[src/rtl/fetch_modrm_sib_parser_pkg.sv]
// Shared types and encodings for the ModR/M/SIB operand parser.
// Combinational definitions only; no latency.
// No flow control here; see the parser and accumulator.
package fetch_pkg;

  typedef enum logic [2:0] {
    IDLE  = 3'd0,
    MODRM = 3'd1,
    SIB   = 3'd2,
    DISP  = 3'd3,
    IMM   = 3'd4,
    DONE  = 3'd5
  } state_e;

  // Register encodings that change addressing meaning
  localparam logic [3:0] RSP_ENC = 4'b0100;  // SIB index "none"
  localparam logic [2:0] RBP_LOW = 3'b101;   // disp32 / no-base forms
  localparam logic [2:0] SIB_RM  = 3'b100;   // rm value that pulls in a SIB byte

  // Legal immediate sizes in bytes
  localparam logic [3:0] IMM_SZ_0 = 4'd0;
  localparam logic [3:0] IMM_SZ_1 = 4'd1;
  localparam logic [3:0] IMM_SZ_2 = 4'd2;
  localparam logic [3:0] IMM_SZ_4 = 4'd4;
  localparam logic [3:0] IMM_SZ_8 = 4'd8;

  // Operand descriptor; wide fields are held at 64 bits and trimmed at the port
  typedef struct packed {
    logic [3:0]  reg_num;
    logic        rm_is_reg;
    logic [3:0]  base;
    logic [3:0]  index;
    logic        base_none;
    logic        index_none;
    logic [1:0]  scale;
    logic        rip_rel;
    logic [63:0] disp;
    logic [63:0] imm;
    logic        dst_rm;
    logic [63:0] pc;
    logic [3:0]  len;
    logic        err;
  } desc_t;

  function automatic logic imm_size_legal(input logic [3:0] sz);
    return (sz == IMM_SZ_0) || (sz == IMM_SZ_1) || (sz == IMM_SZ_2) ||
           (sz == IMM_SZ_4) || (sz == IMM_SZ_8);
  endfunction

endpackage

[src/rtl/fetch_modrm_sib_parser_if.sv]
// Handshake bundle between opcode stage, byte fetch and micro-op generation.
// Wires only; no latency.
// Three independent valid/ready channels: start context, bytes, descriptor.
interface fetch_modrm_sib_parser_if #(parameter int ADDR_W = 64);
  logic              start_valid;
  logic              start_ready;
  logic [3:0]        start_rex;
  logic              start_dst_rm;
  logic [3:0]        start_imm_size;
  logic [ADDR_W-1:0] start_pc;
  logic              byte_valid;
  logic              byte_ready;
  logic [7:0]        byte_data;
  logic              out_valid;
  logic              out_ready;
  logic [3:0]        out_reg;
  logic              out_rm_is_reg;
  logic [3:0]        out_base;
  logic [3:0]        out_index;
  logic              out_base_none;
  logic              out_index_none;
  logic [1:0]        out_scale;
  logic              out_rip_rel;
  logic [ADDR_W-1:0] out_disp;
  logic [ADDR_W-1:0] out_imm;
  logic              out_dst_rm;
  logic [ADDR_W-1:0] out_pc;
  logic [3:0]        out_len;
  logic              out_err;

  // Upstream/downstream side (drives context and bytes, consumes descriptors)
  modport master (
    output start_valid, start_rex, start_dst_rm, start_imm_size, start_pc,
    output byte_valid, byte_data, out_ready,
    input  start_ready, byte_ready, out_valid, out_reg, out_rm_is_reg,
    input  out_base, out_index, out_base_none, out_index_none, out_scale,
    input  out_rip_rel, out_disp, out_imm, out_dst_rm, out_pc, out_len, out_err
  );

  // Parser side
  modport slave (
    input  start_valid, start_rex, start_dst_rm, start_imm_size, start_pc,
    input  byte_valid, byte_data, out_ready,
    output start_ready, byte_ready, out_valid, out_reg, out_rm_is_reg,
    output out_base, out_index, out_base_none, out_index_none, out_scale,
    output out_rip_rel, out_disp, out_imm, out_dst_rm, out_pc, out_len, out_err
  );
endinterface

[src/rtl/fetch_modrm_sib_parser_le_accum.sv]
// Little-endian byte accumulator with target length and sign extension.
// val_o/last_o are combinational over the byte being accepted this cycle.
// No backpressure of its own; caller gates byte_vld_i with its handshake.
module fetch_le_accum (
  input  logic        clk,
  input  logic        rst,
  input  logic        ld_i,
  input  logic [3:0]  ld_len_i,
  input  logic        byte_vld_i,
  input  logic [7:0]  byte_dat_i,
  output logic        last_o,
  output logic [63:0] val_o
);
  logic [63:0] acc_q, acc_d;
  logic [3:0]  cnt_q;
  logic [3:0]  tgt_q;

  // Merge the incoming byte at its little-endian slot and sign-extend by length
  always_comb begin
    acc_d = acc_q;
    acc_d[{cnt_q[2:0], 3'b000} +: 8] = byte_dat_i;
    last_o = ((cnt_q + 4'd1) == tgt_q);
    case (tgt_q)
      4'd1:    val_o = {{56{acc_d[7]}}, acc_d[7:0]};
      4'd2:    val_o = {{48{acc_d[15]}}, acc_d[15:0]};
      4'd4:    val_o = {{32{acc_d[31]}}, acc_d[31:0]};
      default: val_o = acc_d;
    endcase
  end

  // Load restarts a field (wins over a byte the same cycle); bytes shift in otherwise
  always_ff @(posedge clk or posedge rst) begin
    if (rst) begin
      acc_q <= '0;
      cnt_q <= '0;
      tgt_q <= '0;
    end else if (ld_i) begin
      acc_q <= '0;
      cnt_q <= '0;
      tgt_q <= ld_len_i;
    end else if (byte_vld_i) begin
      acc_q <= acc_d;
      cnt_q <= cnt_q + 4'd1;
    end
  end
endmodule

[src/rtl/fetch_modrm_sib_parser.sv]
// Sequential ModR/M, SIB, displacement and immediate parser, one byte per cycle.
// Descriptor valid on the edge after the final byte; N bytes take >= N+1 cycles.
// Holds DONE while out_ready is low; flush drops the parse and refuses inputs.
module fetch_modrm_sib_parser
  import fetch_pkg::*;
#(
  parameter int ADDR_W  = 64,
  parameter int RIP_REL = 1
) (
  input  logic                     clk,
  input  logic                     rst,
  input  logic                     flush,
  fetch_modrm_sib_parser_if.slave  io
);
  state_e      state_q, state_d;
  desc_t       desc_q;
  logic [1:0]  mod_q;
  logic [3:0]  imm_sz_q;
  logic [2:0]  rex_q;        // {R, X, B}
  logic        start_fire, byte_fire;
  logic        acc_ld, acc_last, acc_byte;
  logic [3:0]  acc_len;
  logic [63:0] acc_val;
  logic        need_disp, tail;
  logic [3:0]  disp_len;
  logic [1:0]  b_mod;
  logic [2:0]  b_mid, b_low;

  assign b_mod = io.byte_data[7:6];
  assign b_mid = io.byte_data[5:3];
  assign b_low = io.byte_data[2:0];

  assign io.start_ready = !flush && (state_q == IDLE || (state_q == DONE && io.out_ready));
  assign io.byte_ready  = !flush && (state_q == MODRM || state_q == SIB ||
                                     state_q == DISP  || state_q == IMM);
  assign start_fire = io.start_valid && io.start_ready;
  assign byte_fire  = io.byte_valid && io.byte_ready;
  assign acc_byte   = byte_fire && (state_q == DISP || state_q == IMM);

  fetch_le_accum u_acc (
    .clk        (clk),
    .rst        (rst),
    .ld_i       (acc_ld),
    .ld_len_i   (acc_len),
    .byte_vld_i (acc_byte),
    .byte_dat_i (io.byte_data),
    .last_o     (acc_last),
    .val_o      (acc_val)
  );

  // Next state, plus loading the accumulator with the length of the field entered next
  always_comb begin
    state_d   = state_q;
    acc_ld    = 1'b0;
    acc_len   = 4'd0;
    need_disp = 1'b0;
    disp_len  = 4'd0;
    tail      = 1'b0;
    case (state_q)
      IDLE:  if (start_fire) state_d = MODRM;
      MODRM: if (byte_fire) begin
        if (b_mod == 2'b11)                            tail = 1'b1;
        else if (b_low == SIB_RM)                      state_d = SIB;
        else if (b_mod == 2'b01)                       begin need_disp = 1'b1; disp_len = 4'd1; end
        else if (b_mod == 2'b10 || b_low == RBP_LOW)   begin need_disp = 1'b1; disp_len = 4'd4; end
        else                                           tail = 1'b1;
      end
      SIB:   if (byte_fire) begin
        if (mod_q == 2'b01)                            begin need_disp = 1'b1; disp_len = 4'd1; end
        else if (mod_q == 2'b10 || b_low == RBP_LOW)   begin need_disp = 1'b1; disp_len = 4'd4; end
        else                                           tail = 1'b1;
      end
      DISP:  if (byte_fire && acc_last) tail = 1'b1;
      IMM:   if (byte_fire && acc_last) state_d = DONE;
      DONE:  if (io.out_ready) state_d = start_fire ? MODRM : IDLE;
      default: state_d = IDLE;
    endcase
    if (tail) begin
      if (imm_sz_q != IMM_SZ_0) begin
        state_d = IMM;
        acc_ld  = 1'b1;
        acc_len = imm_sz_q;
      end else begin
        state_d = DONE;
      end
    end
    if (need_disp) begin
      state_d = DISP;
      acc_ld  = 1'b1;
      acc_len = disp_len;
    end
    if (flush) begin
      state_d = IDLE;
      acc_ld  = 1'b0;
    end
  end

  // State register and descriptor assembly; fields default to "no SIB parsed"
  always_ff @(posedge clk or posedge rst) begin
    if (rst) begin
      state_q  <= IDLE;
      desc_q   <= '0;
      mod_q    <= '0;
      imm_sz_q <= '0;
      rex_q    <= '0;
    end else begin
      state_q <= state_d;
      if (start_fire) begin
        desc_q            <= '0;
        desc_q.index_none <= 1'b1;
        desc_q.dst_rm     <= io.start_dst_rm;
        desc_q.pc         <= 64'(io.start_pc);
        desc_q.err        <= !imm_size_legal(io.start_imm_size);
        imm_sz_q          <= imm_size_legal(io.start_imm_size) ? io.start_imm_size : IMM_SZ_0;
        rex_q             <= io.start_rex[2:0];
      end
      if (byte_fire) begin
        desc_q.len <= desc_q.len + 4'd1;
        case (state_q)
          MODRM: begin
            mod_q          <= b_mod;
            desc_q.reg_num <= {rex_q[2], b_mid};
            if (b_mod == 2'b11) begin
              desc_q.rm_is_reg <= 1'b1;
              desc_q.base      <= {rex_q[0], b_low};
            end else if (b_mod == 2'b00 && b_low == RBP_LOW) begin
              desc_q.base_none <= 1'b1;
              desc_q.rip_rel   <= (RIP_REL != 0);
            end else if (b_low != SIB_RM) begin
              desc_q.base <= {rex_q[0], b_low};
            end
          end
          SIB: begin
            desc_q.scale <= b_mod;
            if ({rex_q[1], b_mid} != RSP_ENC) begin
              desc_q.index_none <= 1'b0;
              desc_q.index      <= {rex_q[1], b_mid};
            end
            if (mod_q == 2'b00 && b_low == RBP_LOW) desc_q.base_none <= 1'b1;
            else                                    desc_q.base      <= {rex_q[0], b_low};
          end
          DISP: if (acc_last) desc_q.disp <= acc_val;
          IMM:  if (acc_last) desc_q.imm  <= acc_val;
          default: ;
        endcase
      end
    end
  end

  assign io.out_valid      = (state_q == DONE);
  assign io.out_reg        = desc_q.reg_num;
  assign io.out_rm_is_reg  = desc_q.rm_is_reg;
  assign io.out_base       = desc_q.base;
  assign io.out_index      = desc_q.index;
  assign io.out_base_none  = desc_q.base_none;
  assign io.out_index_none = desc_q.index_none;
  assign io.out_scale      = desc_q.scale;
  assign io.out_rip_rel    = desc_q.rip_rel;
  assign io.out_disp       = desc_q.disp[ADDR_W-1:0];
  assign io.out_imm        = desc_q.imm[ADDR_W-1:0];
  assign io.out_dst_rm     = desc_q.dst_rm;
  assign io.out_pc         = desc_q.pc[ADDR_W-1:0];
  assign io.out_len        = desc_q.len;
  assign io.out_err        = desc_q.err;
endmodule

[src/flat_wrapper.sv]
// flat-port wrapper written by rule: the top's interface ports become plain ports
module fetch_modrm_sib_parser_flat import fetch_pkg::*;
#(
  parameter int ADDR_W  = 64,
  parameter int RIP_REL = 1
)
  (clk, rst, flush, io_start_valid, io_start_rex, io_start_dst_rm, io_start_imm_size, io_start_pc, io_byte_valid, io_byte_data, io_out_ready, io_start_ready, io_byte_ready, io_out_valid, io_out_reg, io_out_rm_is_reg, io_out_base, io_out_index, io_out_base_none, io_out_index_none, io_out_scale, io_out_rip_rel, io_out_disp, io_out_imm, io_out_dst_rm, io_out_pc, io_out_len, io_out_err);
  fetch_modrm_sib_parser_if #(.ADDR_W(ADDR_W)) io_i ();
  input  logic clk;
  input  logic rst;
  input  logic flush;
  input wire logic [$bits(io_i.start_valid)-1:0] io_start_valid;
  input wire logic [$bits(io_i.start_rex)-1:0] io_start_rex;
  input wire logic [$bits(io_i.start_dst_rm)-1:0] io_start_dst_rm;
  input wire logic [$bits(io_i.start_imm_size)-1:0] io_start_imm_size;
  input wire logic [$bits(io_i.start_pc)-1:0] io_start_pc;
  input wire logic [$bits(io_i.byte_valid)-1:0] io_byte_valid;
  input wire logic [$bits(io_i.byte_data)-1:0] io_byte_data;
  input wire logic [$bits(io_i.out_ready)-1:0] io_out_ready;
  output wire logic [$bits(io_i.start_ready)-1:0] io_start_ready;
  output wire logic [$bits(io_i.byte_ready)-1:0] io_byte_ready;
  output wire logic [$bits(io_i.out_valid)-1:0] io_out_valid;
  output wire logic [$bits(io_i.out_reg)-1:0] io_out_reg;
  output wire logic [$bits(io_i.out_rm_is_reg)-1:0] io_out_rm_is_reg;
  output wire logic [$bits(io_i.out_base)-1:0] io_out_base;
  output wire logic [$bits(io_i.out_index)-1:0] io_out_index;
  output wire logic [$bits(io_i.out_base_none)-1:0] io_out_base_none;
  output wire logic [$bits(io_i.out_index_none)-1:0] io_out_index_none;
  output wire logic [$bits(io_i.out_scale)-1:0] io_out_scale;
  output wire logic [$bits(io_i.out_rip_rel)-1:0] io_out_rip_rel;
  output wire logic [$bits(io_i.out_disp)-1:0] io_out_disp;
  output wire logic [$bits(io_i.out_imm)-1:0] io_out_imm;
  output wire logic [$bits(io_i.out_dst_rm)-1:0] io_out_dst_rm;
  output wire logic [$bits(io_i.out_pc)-1:0] io_out_pc;
  output wire logic [$bits(io_i.out_len)-1:0] io_out_len;
  output wire logic [$bits(io_i.out_err)-1:0] io_out_err;
  assign io_i.start_valid = io_start_valid;
  assign io_i.start_rex = io_start_rex;
  assign io_i.start_dst_rm = io_start_dst_rm;
  assign io_i.start_imm_size = io_start_imm_size;
  assign io_i.start_pc = io_start_pc;
  assign io_i.byte_valid = io_byte_valid;
  assign io_i.byte_data = io_byte_data;
  assign io_i.out_ready = io_out_ready;
  assign io_start_ready = io_i.start_ready;
  assign io_byte_ready = io_i.byte_ready;
  assign io_out_valid = io_i.out_valid;
  assign io_out_reg = io_i.out_reg;
  assign io_out_rm_is_reg = io_i.out_rm_is_reg;
  assign io_out_base = io_i.out_base;
  assign io_out_index = io_i.out_index;
  assign io_out_base_none = io_i.out_base_none;
  assign io_out_index_none = io_i.out_index_none;
  assign io_out_scale = io_i.out_scale;
  assign io_out_rip_rel = io_i.out_rip_rel;
  assign io_out_disp = io_i.out_disp;
  assign io_out_imm = io_i.out_imm;
  assign io_out_dst_rm = io_i.out_dst_rm;
  assign io_out_pc = io_i.out_pc;
  assign io_out_len = io_i.out_len;
  assign io_out_err = io_i.out_err;
  fetch_modrm_sib_parser #(.ADDR_W(ADDR_W), .RIP_REL(RIP_REL)) u_core (.clk(clk), .rst(rst), .flush(flush), .io(io_i));
endmodule
[config.mk]
export PLATFORM = ihp-sg13g2
export DESIGN_NAME = fetch_modrm_sib_parser_flat
export DESIGN_NICKNAME = d
export VERILOG_FILES = /design/src/rtl/fetch_modrm_sib_parser_pkg.sv /design/src/rtl/fetch_modrm_sib_parser_if.sv /design/src/rtl/fetch_modrm_sib_parser_le_accum.sv /design/src/rtl/fetch_modrm_sib_parser.sv /design/src/flat_wrapper.sv
export SDC_FILE = /design/constraint.sdc
export NUM_CORES = 1
export LEC_CHECK = 0
export BUFFER_PORTS_ARGS = -buffer_cell sg13g2_buf_2
export CAP_MARGIN = 20
export CORE_UTILIZATION = 41
export CTS_BUF_LIST = sg13g2_buf_2 sg13g2_buf_4 sg13g2_buf_8
export CTS_CLUSTER_DIAMETER = 50
export DETAILED_ROUTE_END_ITERATION = 10
export REMOVE_ABC_BUFFERS = 1
export SYNTH_ARGS = -nofsm -noshare
export SYNTH_HDL_FRONTEND = slang
export SYNTH_SLANG_ARGS = --single-unit
[constraint.sdc]
create_clock -name clk -period 7.2 [get_ports clk]
set_clock_uncertainty 0.05 [all_clocks]
set_input_delay 1.08 -clock clk [delete_from_list [all_inputs] [get_ports clk]]
set_output_delay 1.08 -clock clk [all_outputs]
set_load 0.1 [all_outputs]
==> impl_metrics.csv, run 1 <==
group,metric,value,unit
global_route,gr-usage-all-layers,0.08680,
setup_path,worstSetupStartpointType,"input port",
power,sequentialPowerShare,0.489,
final_layout,areaGrowthSynthToFinish,18.76,%
floorplan,die-area,0.08042,sq mm
yosys,synth_area,0.02534,sq mm
power,powerDensity,191.0,mW/mm^2
place,place_ws,3.756,ns
clock_tree,root_buffer,"buf_8",
yosys,avgSynthCellArea,18.60,sq um
setup_path,worstSetupPathType,"input port to register",
place,gp_congestion,0.5304,
sta,setup_tns,0,ns
routing,dr.pass1.iters,5,
final_layout,num_antenna_cells,0,
clock_tree,cts_setup_buffers,0,
sta,slew_viol_final,0,
floorplan,placementRows,65,
clock_tree,cts_made_buffers,60,
status,status,"finished, final reports clean",
yosys,synth.distinct_cells,32,
sta,fin_ws,4.087,ns
routing,wire_per_inst,30.46,microns
routing,antenna_left,0,
sta,rsz0062_at_grt,"false",
sta,post-route-min-period,3.113,ns
routing,dr.first_iter.drc_count,593,
place,portBuffers,304,
yosys,synth_commonest_cells,"dfrbpq_1, o21ai_1, nand3_1",
clock_tree,postCtsResizedCells,0,
yosys,yosysTopAreaCellShare,0.5801,
floorplan,die_y,283.6,microns
routing,drc,0,
floorplan,io_pins,306,
power,p_comb_frac,0.292,
global_route,grt_pass1_wl,82980,microns
flow_run,drv_cap,0,
clock_tree,htree_levels,3,
setup_path,cp.arrival,3.24,ns
sta,tightest_slew,0.4958,ns
floorplan,core_area,0.06097,sq mm
yosys,synthCells,1362,
sta,achievable-frequency,321.2,MHz
yosys,ys_seq_area_frac,0.5801,
place,dp_hpwl,42850,microns
clock_tree,cts_hold_buf,0,
clock_tree,cts_tree,"built",
routing,wirelength,55450,microns
floorplan,tapCellCount,0,
sta,layout_worst_path_cycle_share,0.4324,
hold_path,hold_class,"register to register",
power,power.internal,3.870,mW
clock_tree,ctsLongestPathBuffers,3,
final_layout,drive_above_1_share,0.2209,
routing,viasPerCell,6.218,
final_layout,register_area,0.01470,sq mm
floorplan,start_util,0.4155,
yosys,ys_ff_latch,300,
floorplan,die_x,283.6,microns
final_layout,fillCellCount,3518,
power,leakagePower,2103,nW
power,clkPwrFrac,0.219,
clock_tree,path_clk_slew,0.03,ns
final_layout,nets,1873,
global_route,antenna_found_initial,0,
global_route,grt_overflow_total,0,
sta,slew_headroom,0.8023,
yosys,synth.most_common_cell,"dfrbpq_1",
yosys,synth.area.top_cells,"dfrbpq_1, mux2_1, o21ai_1, nand3_1, a21oi_1",
power,power.switching,1.874,mW
sta,final-hold-violation-count,0,
sta,fanout_violations,0,
global_route,grt_pass1_vias,11860,
setup_path,end_kind,"register",
clock_tree,cts.sinks,300,
global_route,grt_max_degree,9,
sta,setup_viol,0,
yosys,synth_top_area_cell,"dfrbpq_1",
routing,vias,11320,
power,peakVddDrop,5.914,mV
power,switching_share,0.3261,
clock_tree,clk_latency,0.32,ns
yosys,ys.flop_type,"dfrbpq_1",
final_layout,multiInputGateArea,0.009165,sq mm
setup_path,cp.required,7.33,ns
yosys,yosys_warnings,1,
setup_path,critPathMaxFanout,8,
-- layout make-up --
class	count	area share
repair buffers	498	0.1385
clock buffers	70	0.05488
flip-flops and latches	300	0.4885
multi-input cells	899	0.3046
inverters	27	0.004945
clock inverters	26	0.008684
-- placed cells by master (no fill, tap or decap) --
| cell | n |
|---|---|
| nand2b_1 | 37 |
| a22oi_1 | 6 |
| nor2b_2 | 1 |
| nor2b_1 | 18 |
| or2_1 | 9 |
| nor2_2 | 1 |
| nand4_1 | 3 |
| buf_1 | 194 |
| xor2_1 | 3 |
| nand3b_1 | 5 |
| nor3_1 | 10 |
| nand3_1 | 142 |
| nor2_1 | 36 |
| xnor2_1 | 6 |
| inv_1 | 30 |
| inv_4 | 10 |
| nand2_1 | 109 |
| inv_2 | 9 |
| a21o_1 | 12 |
| inv_8 | 4 |
| and2_1 | 17 |
| or4_1 | 1 |
| a21oi_2 | 2 |
| a221oi_1 | 4 |
| dfrbpq_1 | 300 |
| buf_8 | 70 |
| buf_2 | 304 |
| o21ai_1 | 215 |
| mux2_1 | 120 |
| nor4_1 | 6 |
| nand2_2 | 1 |
| a21oi_1 | 135 |
-- routing by layer --
layer   track usage  wire length [microns]  vias up
Metal5            0                      9        -
Metal4    0.0004273                   1070        2
Metal1            -                      -     5854
Metal2       0.1949                  26980     5271
Metal3       0.1550                  27390      190
-- power groups by stage --
stage	Combinational, mW	Clock (mW)	Sequential [mW]
after detailed placement	1.68	0	2.83
after floorplan	0.573	0	3.61
final	1.68	1.26	2.81
after global routing	1.77	1.33	2.83
after global placement	1.67	0	2.82
after CTS	1.69	1.27	2.81
-- final timing paths --
kind	start	to	slack [ns]	depth (start not counted)
hold / removal	u_core.io.out_disp[33]$_DFF_PP0_	u_core.io.out_disp[33]$_DFF_PP0_	0.24	2
setup reg to reg	u_core.u_acc.cnt_q[0]$_DFFE_PP0P_	u_core.io.out_imm[55]$_DFF_PP0_	4.53	13
max in group asynchronous	rst	u_core.io.out_disp[8]$_DFF_PP0_	4.41	8
min in group asynchronous	rst	u_core.io.out_pc[44]$_DFFE_PP0P_	1.08	2
setup / recovery	flush	u_core.io.out_disp[62]$_DFF_PP0_	4.09	11
hold reg to reg	u_core.io.out_disp[33]$_DFF_PP0_	u_core.io.out_disp[33]$_DFF_PP0_	0.24	2
-- cell families after synthesis --
| family | share of synthesized area |
|---|---|
| muxes | 0.08594 |
| AOI/OAI and AO/OA | 0.1373 |
| buffers and inverters | 0.05822 |
| DFF | 0.5801 |
| xor gates and xnor gates | 0.005156 |
| and+or+nand+nor | 0.1333 |
-- per-stage QoR --
| stage | power, mW | hold slack [ns] | utilization | area (sq um) | cells |
|---|---|---|---|---|---|
| 2_1_floorplan | 4.183 | 0.2126 | - | 24010 | 1226 |
| 3_3_place_gp | 4.495 | 0.2264 | 0.4621 | 28180 | 1724 |
| 3_5_place_dp | 4.511 | 0.2299 | 0.4621 | 28180 | 1724 |
| 4_1_cts | 5.764 | 0.2395 | 0.4935 | 30090 | 1820 |
| 5_1_grt | 5.938 | 0.2523 | 0.4935 | 30090 | 1820 |
| 6_report | 5.746 | 0.2361 | 0.4935 | 30090 | 1820 |
-- critical path, stage by stage --
cell and delay (ns):
buf_2 0.09, nand2b_1 0.24, nor4_1 0.24, nand3b_1 0.49, buf_1 0.28, buf_1 0.20, buf_1 0.15, buf_1 0.16
buf_1 0.17, nand3_1 0.08, o21ai_1 0.05
No activity file was read; power rests on OpenSTA's default activity.
==> run 2: changes to the inputs <==
- PLACE_DENSITY: default -> 0.66
- clock period: 7.2 -> 2.5 ns (I/O delays scaled with it)
==> impl_metrics.csv, run 2 (synthesis gave the netlist of run 1 again) <==
group,metric,value,unit
sta,fanout_violations,0,
sta,rsz0062_at_grt,"false",
sta,slew_headroom,0.8226,
place,portBuffers,304,
clock_tree,cts_hold_buf,0,
sta,post-route-min-period,2.182,ns
power,leakagePower,2110,nW
setup_path,worstSetupPathType,"register to register",
global_route,grt_pass1_wl,84050,microns
final_layout,mostFrequentLayoutCells,"buf_2, dfrbpq_1, o21ai_1",
final_layout,fillCellCount,3474,
final_layout,drive_above_1_share,0.2202,
sta,slew_viol_final,0,
routing,viasPerCell,6.189,
hold_path,min-delay-start,"io_start_rex[2]",
setup_path,worst-path-buf-inv,4,
final_layout,num_antenna_cells,0,
status,status,"finished, final reports clean",
clock_tree,cts_made_buffers,55,
floorplan,tapCellCount,0,
clock_tree,cts_tree,"built",
sta,tightest_slew,0.4447,ns
final_layout,final_common_cell,"buf_2",
final_layout,areaGrowthSynthToFinish,18.95,%
floorplan,core_area,0.06097,sq mm
setup_path,worstSetupStartpointType,"register",
hold_path,holdPathEnd,"u_core.rex_q[2]$_DFFE_PP0P_",
flow_run,drv_cap,0,
setup_path,end_kind,"register",
routing,wl_metal3,27930,microns
routing,wl_metal4,948,microns
floorplan,placementRows,65,
setup_path,rrSetupSlack,0.32,ns
sta,layout_worst_path_cycle_share,0.8728,
final_layout,fin_cells,1839,
global_route,grt_max_degree,9,
routing,wl_metal2,27350,microns
routing,dr.first_iter.drc_count,536,
place,dp_hpwl,43600,microns
floorplan,die_x,283.6,microns
final_layout,nets,1896,
setup_path,cp.required,2.62,ns
clock_tree,htree_levels,3,
setup_path,reg2reg_depth,10,
hold_path,hold_depth,3,
global_route,grt_pass1_vias,11790,
floorplan,io_pins,306,
place,gp_congestion,0.5410,
routing,drc,0,
global_route,gr-usage-all-layers,0.08886,
power,p_total,16.23,mW
clock_tree,cts.sinks,300,
hold_path,hold_class,"input port to register",
power,peakVddDrop,6.358,mV
sta,achievable-frequency,458.3,MHz
routing,wire_per_inst,30.57,microns
final_layout,register_area,0.01470,sq mm
power,powerDensity,538.7,mW/mm^2
setup_path,crit_start,"u_core.u_acc.cnt_q[1]$_DFFE_PP0P_",
floorplan,start_util,0.4155,
clock_tree,ctsLongestPathBuffers,3,
setup_path,crit_chain,"buf_1 -> nand3_1 -> xnor2_1 -> nor2b_1 -> nand2_1 -> buf_1 -> buf_1 -> buf_1 -> nand3_1 -> o21ai_1",
setup_path,crit_slowest_cell,"nand2_1",
place,dp_cells,1752,
sta,setup_tns,0,ns
sta,setup_viol,0,
clock_tree,postCtsResizedCells,0,
final_layout,multiInputGateArea,0.009165,sq mm
setup_path,crit_family,"simple AND/OR/NAND/NOR gates",
global_route,antenna_found_initial,0,
final_layout,final_core_util,0.4943,
setup_path,critPathMaxFanout,8,
clock_tree,root_buffer,"buf_8",
routing,vias,11380,
setup_path,cpPeakStageDelay,0.40,ns
clock_tree,cts_setup_buffers,0,
floorplan,die-area,0.08042,sq mm
routing,wirelength,56220,microns
sta,final-hold-violation-count,0,
global_route,grt_overflow_total,0,
setup_path,reg2reg_from,"u_core.u_acc.cnt_q[1]$_DFFE_PP0P_",
routing,dr.pass1.iters,4,
floorplan,die_y,283.6,microns
routing,antenna_left,0,
setup_path,cp.arrival,2.30,ns
setup_path,crit_path_frequent_cell,"buf_1",
clock_tree,path_clk_slew,0.03,ns
clock_tree,clk_latency,0.30,ns
setup_path,r2r-end,"u_core.io.out_imm[12]$_DFF_PP0_",
==> run 2: report_power, final <==
group	internal [mW]	switching (mW)
Clock	1.91	1.36
Combinational	1.26	3.61
Sequential	7.76	0.336
==> run 2: per-layer routing <==
metal	GRT usage	vias to the layer above	part of all wire
Metal1	-	5900	-
Metal3	0.1554	152	0.50
Metal4	0.0007477	0	0.017
Metal2	0.2033	5330	0.49
Metal5	0	-	0
==> run 2: final cells by class <==
class	count	share of cell area
inverters	27	0.004937
repair buffers	526	0.1479
clock buffers	63	0.04931
flip-flops and latches	300	0.4877
clock inverters	24	0.006141
multi-input cells	899	0.3041
==> run 2: how the worst max path moves through the flow <==
stage                     depth (start not counted)                         endpoint  slack (ns)
after global placement                           10   u_core.io.out_imm[9]$_DFF_PP0_        0.40
after global routing                             10  u_core.io.out_imm[12]$_DFF_PP0_        0.08
after CTS                                        10  u_core.io.out_imm[12]$_DFF_PP0_        0.33
final                                            10  u_core.io.out_imm[12]$_DFF_PP0_        0.32
after floorplan                                   1   u_core.imm_sz_q[0]$_DFFE_PP0P_       -3.19
after detailed placement                         10  u_core.io.out_imm[12]$_DFF_PP0_        0.34
==> run 2: worst min-delay path: stages <==
cell     delay [ns]
buf_2          0.06
nand2_1        0.03
o21ai_1        0.04
==> run 2: stage by stage <==
step                hold slack (ns)  instance area [sq um]  setup slack [ns]
finish                       0.1954                  30140            0.3179
floorplan                    0.2126                  24010            -3.192
detailed placement           0.2272                  28470            0.3379
CTS                          0.1700                  30140            0.3276
global route                 0.1675                  30140           0.08159
global placement             0.2261                  28470            0.4039
==> run 3: changes to the inputs <==
- clock period: 2.5 -> 1.8 ns (I/O delays scaled with it)
==> impl_metrics.csv, run 3 (synthesis gave the netlist of run 1 again) <==
group,metric,value,unit
setup_path,worstSetupPathType,"register to register",
global_route,gr-usage-all-layers,0.09021,
place,dp_hpwl,44860,microns
power,switching_share,0.3261,
floorplan,die_y,283.6,microns
routing,drc,0,
setup_path,cp.required,1.91,ns
sta,tightest_slew,0.4017,ns
sta,setup_viol,0,
hold_path,hold_depth,3,
setup_path,worstSetupStartpointType,"register",
setup_path,rrSetupSlack,0.11,ns
power,peakVddDrop,13.62,mV
floorplan,start_util,0.4155,
global_route,grt_max_degree,9,
floorplan,die-area,0.08042,sq mm
final_layout,mostFrequentLayoutCells,"buf_2, dfrbpq_1, o21ai_1",
global_route,antenna_found_initial,0,
flow_run,drv_cap,0,
final_layout,nets,1941,
hold_path,holdPathEnd,"u_core.rex_q[2]$_DFFE_PP0P_",
final_layout,num_antenna_cells,0,
final_layout,final_common_cell,"buf_2",
clock_tree,ctsLongestPathBuffers,3,
sta,post-route-min-period,1.688,ns
routing,dr.pass1.iters,4,
global_route,grt_pass1_vias,12100,
power,powerDensity,739.4,mW/mm^2
setup_path,cp.arrival,1.80,ns
setup_path,r2r-end,"u_core.io.out_imm[39]$_DFF_PP0_",
routing,vias,11550,
clock_tree,cts_hold_buf,0,
floorplan,tapCellCount,0,
place,gp_congestion,0.5377,
routing,wire_per_inst,30.44,microns
setup_path,end_kind,"register",
power,power.internal,15.34,mW
final_layout,drive_above_1_share,0.2460,
routing,viasPerCell,6.134,
floorplan,core_area,0.06097,sq mm
setup_path,reg2reg_from,"u_core.u_acc.cnt_q[2]$_DFFE_PP0P_",
clock_tree,clk_latency,0.29,ns
clock_tree,cts_made_buffers,56,
clock_tree,root_buffer,"buf_8",
routing,wirelength,57290,microns
global_route,grt_overflow_total,0,
final_layout,areaGrowthSynthToFinish,21.53,%
status,status,"finished, final reports clean",
power,p_comb_frac,0.303,
sta,final-hold-violation-count,0,
sta,fin_ws,0.1121,ns
power,leakagePower,2068,nW
hold_path,min-delay-start,"io_start_rex[2]",
floorplan,placementRows,65,
clock_tree,htree_levels,3,
sta,slew_viol_final,0,
clock_tree,path_clk_slew,0.03,ns
power,power.switching,7.424,mW
place,portBuffers,304,
clock_tree,cts.sinks,300,
power,clkPwrFrac,0.202,
final_layout,final_core_util,0.5050,
sta,achievable-frequency,592.4,MHz
routing,dr.first_iter.drc_count,458,
routing,antenna_left,0,
setup_path,critPathMaxFanout,7,
power,p_total,22.77,mW
global_route,grt_pass1_wl,85560,microns
setup_path,reg2reg_depth,10,
power,sequentialPowerShare,0.494,
hold_path,hold_class,"input port to register",
sta,slew_headroom,0.8398,
clock_tree,cts_tree,"built",
floorplan,io_pins,306,
final_layout,fillCellCount,3502,
sta,fanout_violations,0,
place,place_ws,0.009599,ns
sta,layout_worst_path_cycle_share,0.9377,
floorplan,die_x,283.6,microns
run 3: cell types whose count changed in the layout (fill, tap and decap cells not counted), moves of 3 or more:
cell and delta:
buf_1 -4, buf_2 +28, buf_4 +14, buf_8 +6, nor2_1 -3, nor2_2 +3
run 3: worst max-delay path by stage:
stage	startpoint	slack [ns]	end	cells past startpoint
floorplan	rst	-3.79	u_core.imm_sz_q[0]$_DFFE_PP0P_	1
global placement	io_byte_data[2]	0.05	u_core.u_acc.acc_q[25]$_DFFE_PP0P_	10
detailed placement	io_byte_data[2]	0.01	u_core.u_acc.acc_q[26]$_DFFE_PP0P_	10
CTS	u_core.u_acc.cnt_q[2]$_DFFE_PP0P_	0.005	u_core.io.out_imm[39]$_DFF_PP0_	9
global route	u_core.u_acc.tgt_q[0]$_DFFE_PP0P_	-0.03	u_core.io.out_imm[52]$_DFF_PP0_	11
finish	u_core.u_acc.cnt_q[2]$_DFFE_PP0P_	0.11	u_core.io.out_imm[39]$_DFF_PP0_	10
run 3: power groups by stage:
stage	combinational, mW	clock, mW	sequential (mW)
floorplan	2.29	0	14.4
global placement	6.83	0	11.3
detailed placement	6.86	0	11.3
CTS	6.89	4.64	11.3
global route	7.28	4.92	11.4
finish	6.90	4.60	11.3
run 3: cell type report:
cell class / instances / area, sq um / share of cell area
clock inverter: 22 / 188.7 / 0.006128
inverter: 27 / 148.8 / 0.004832
clock buffer: 64 / 1510 / 0.04903
timing repair buffer: 570 / 5048 / 0.1639
sequential: 300 / 14700 / 0.4774
multi-input combinational: 899 / 9195 / 0.2986
run 3: per-layer routing:
layer   vias up  global-route usage  routed length (microns)
Metal5        -                   0                        0
Metal4        0           0.0008545                      934
Metal3      142              0.1605                    28500
Metal2     5411              0.2028                    27850
Metal1     5992                   -                        -
run 3: metrics by stage:
stage          hold slack, ns  instances  setup TNS, ns  cell area, sq um
2_1_floorplan          0.2126       1226       -2098.35             24010
3_3_place_gp           0.2265       1790              0             28970
3_5_place_dp           0.2307       1791              0             28980
4_1_cts               0.06567       1877              0             30670
5_1_grt               0.07588       1882       -0.02829             30790
6_report              0.09410       1882              0             30790
run 3: repair_timing:
item / CTS / global route
setup buffers: 0 / 5
hold endpoints to repair: 0 / 0
gates resized for setup: 0 / 23
setup endpoints to repair: 0 / 130
run 3: worst max-delay path, stage by stage (launching register included):
cell	delay (ns)
dfrbpq_1	0.19
buf_2	0.10
nor3_1	0.16
mux2_1	0.23
and2_1	0.10
o21ai_1	0.15
nand2_2	0.09
buf_8	0.10
buf_1	0.12
a21oi_1	0.17
o21ai_1	0.10
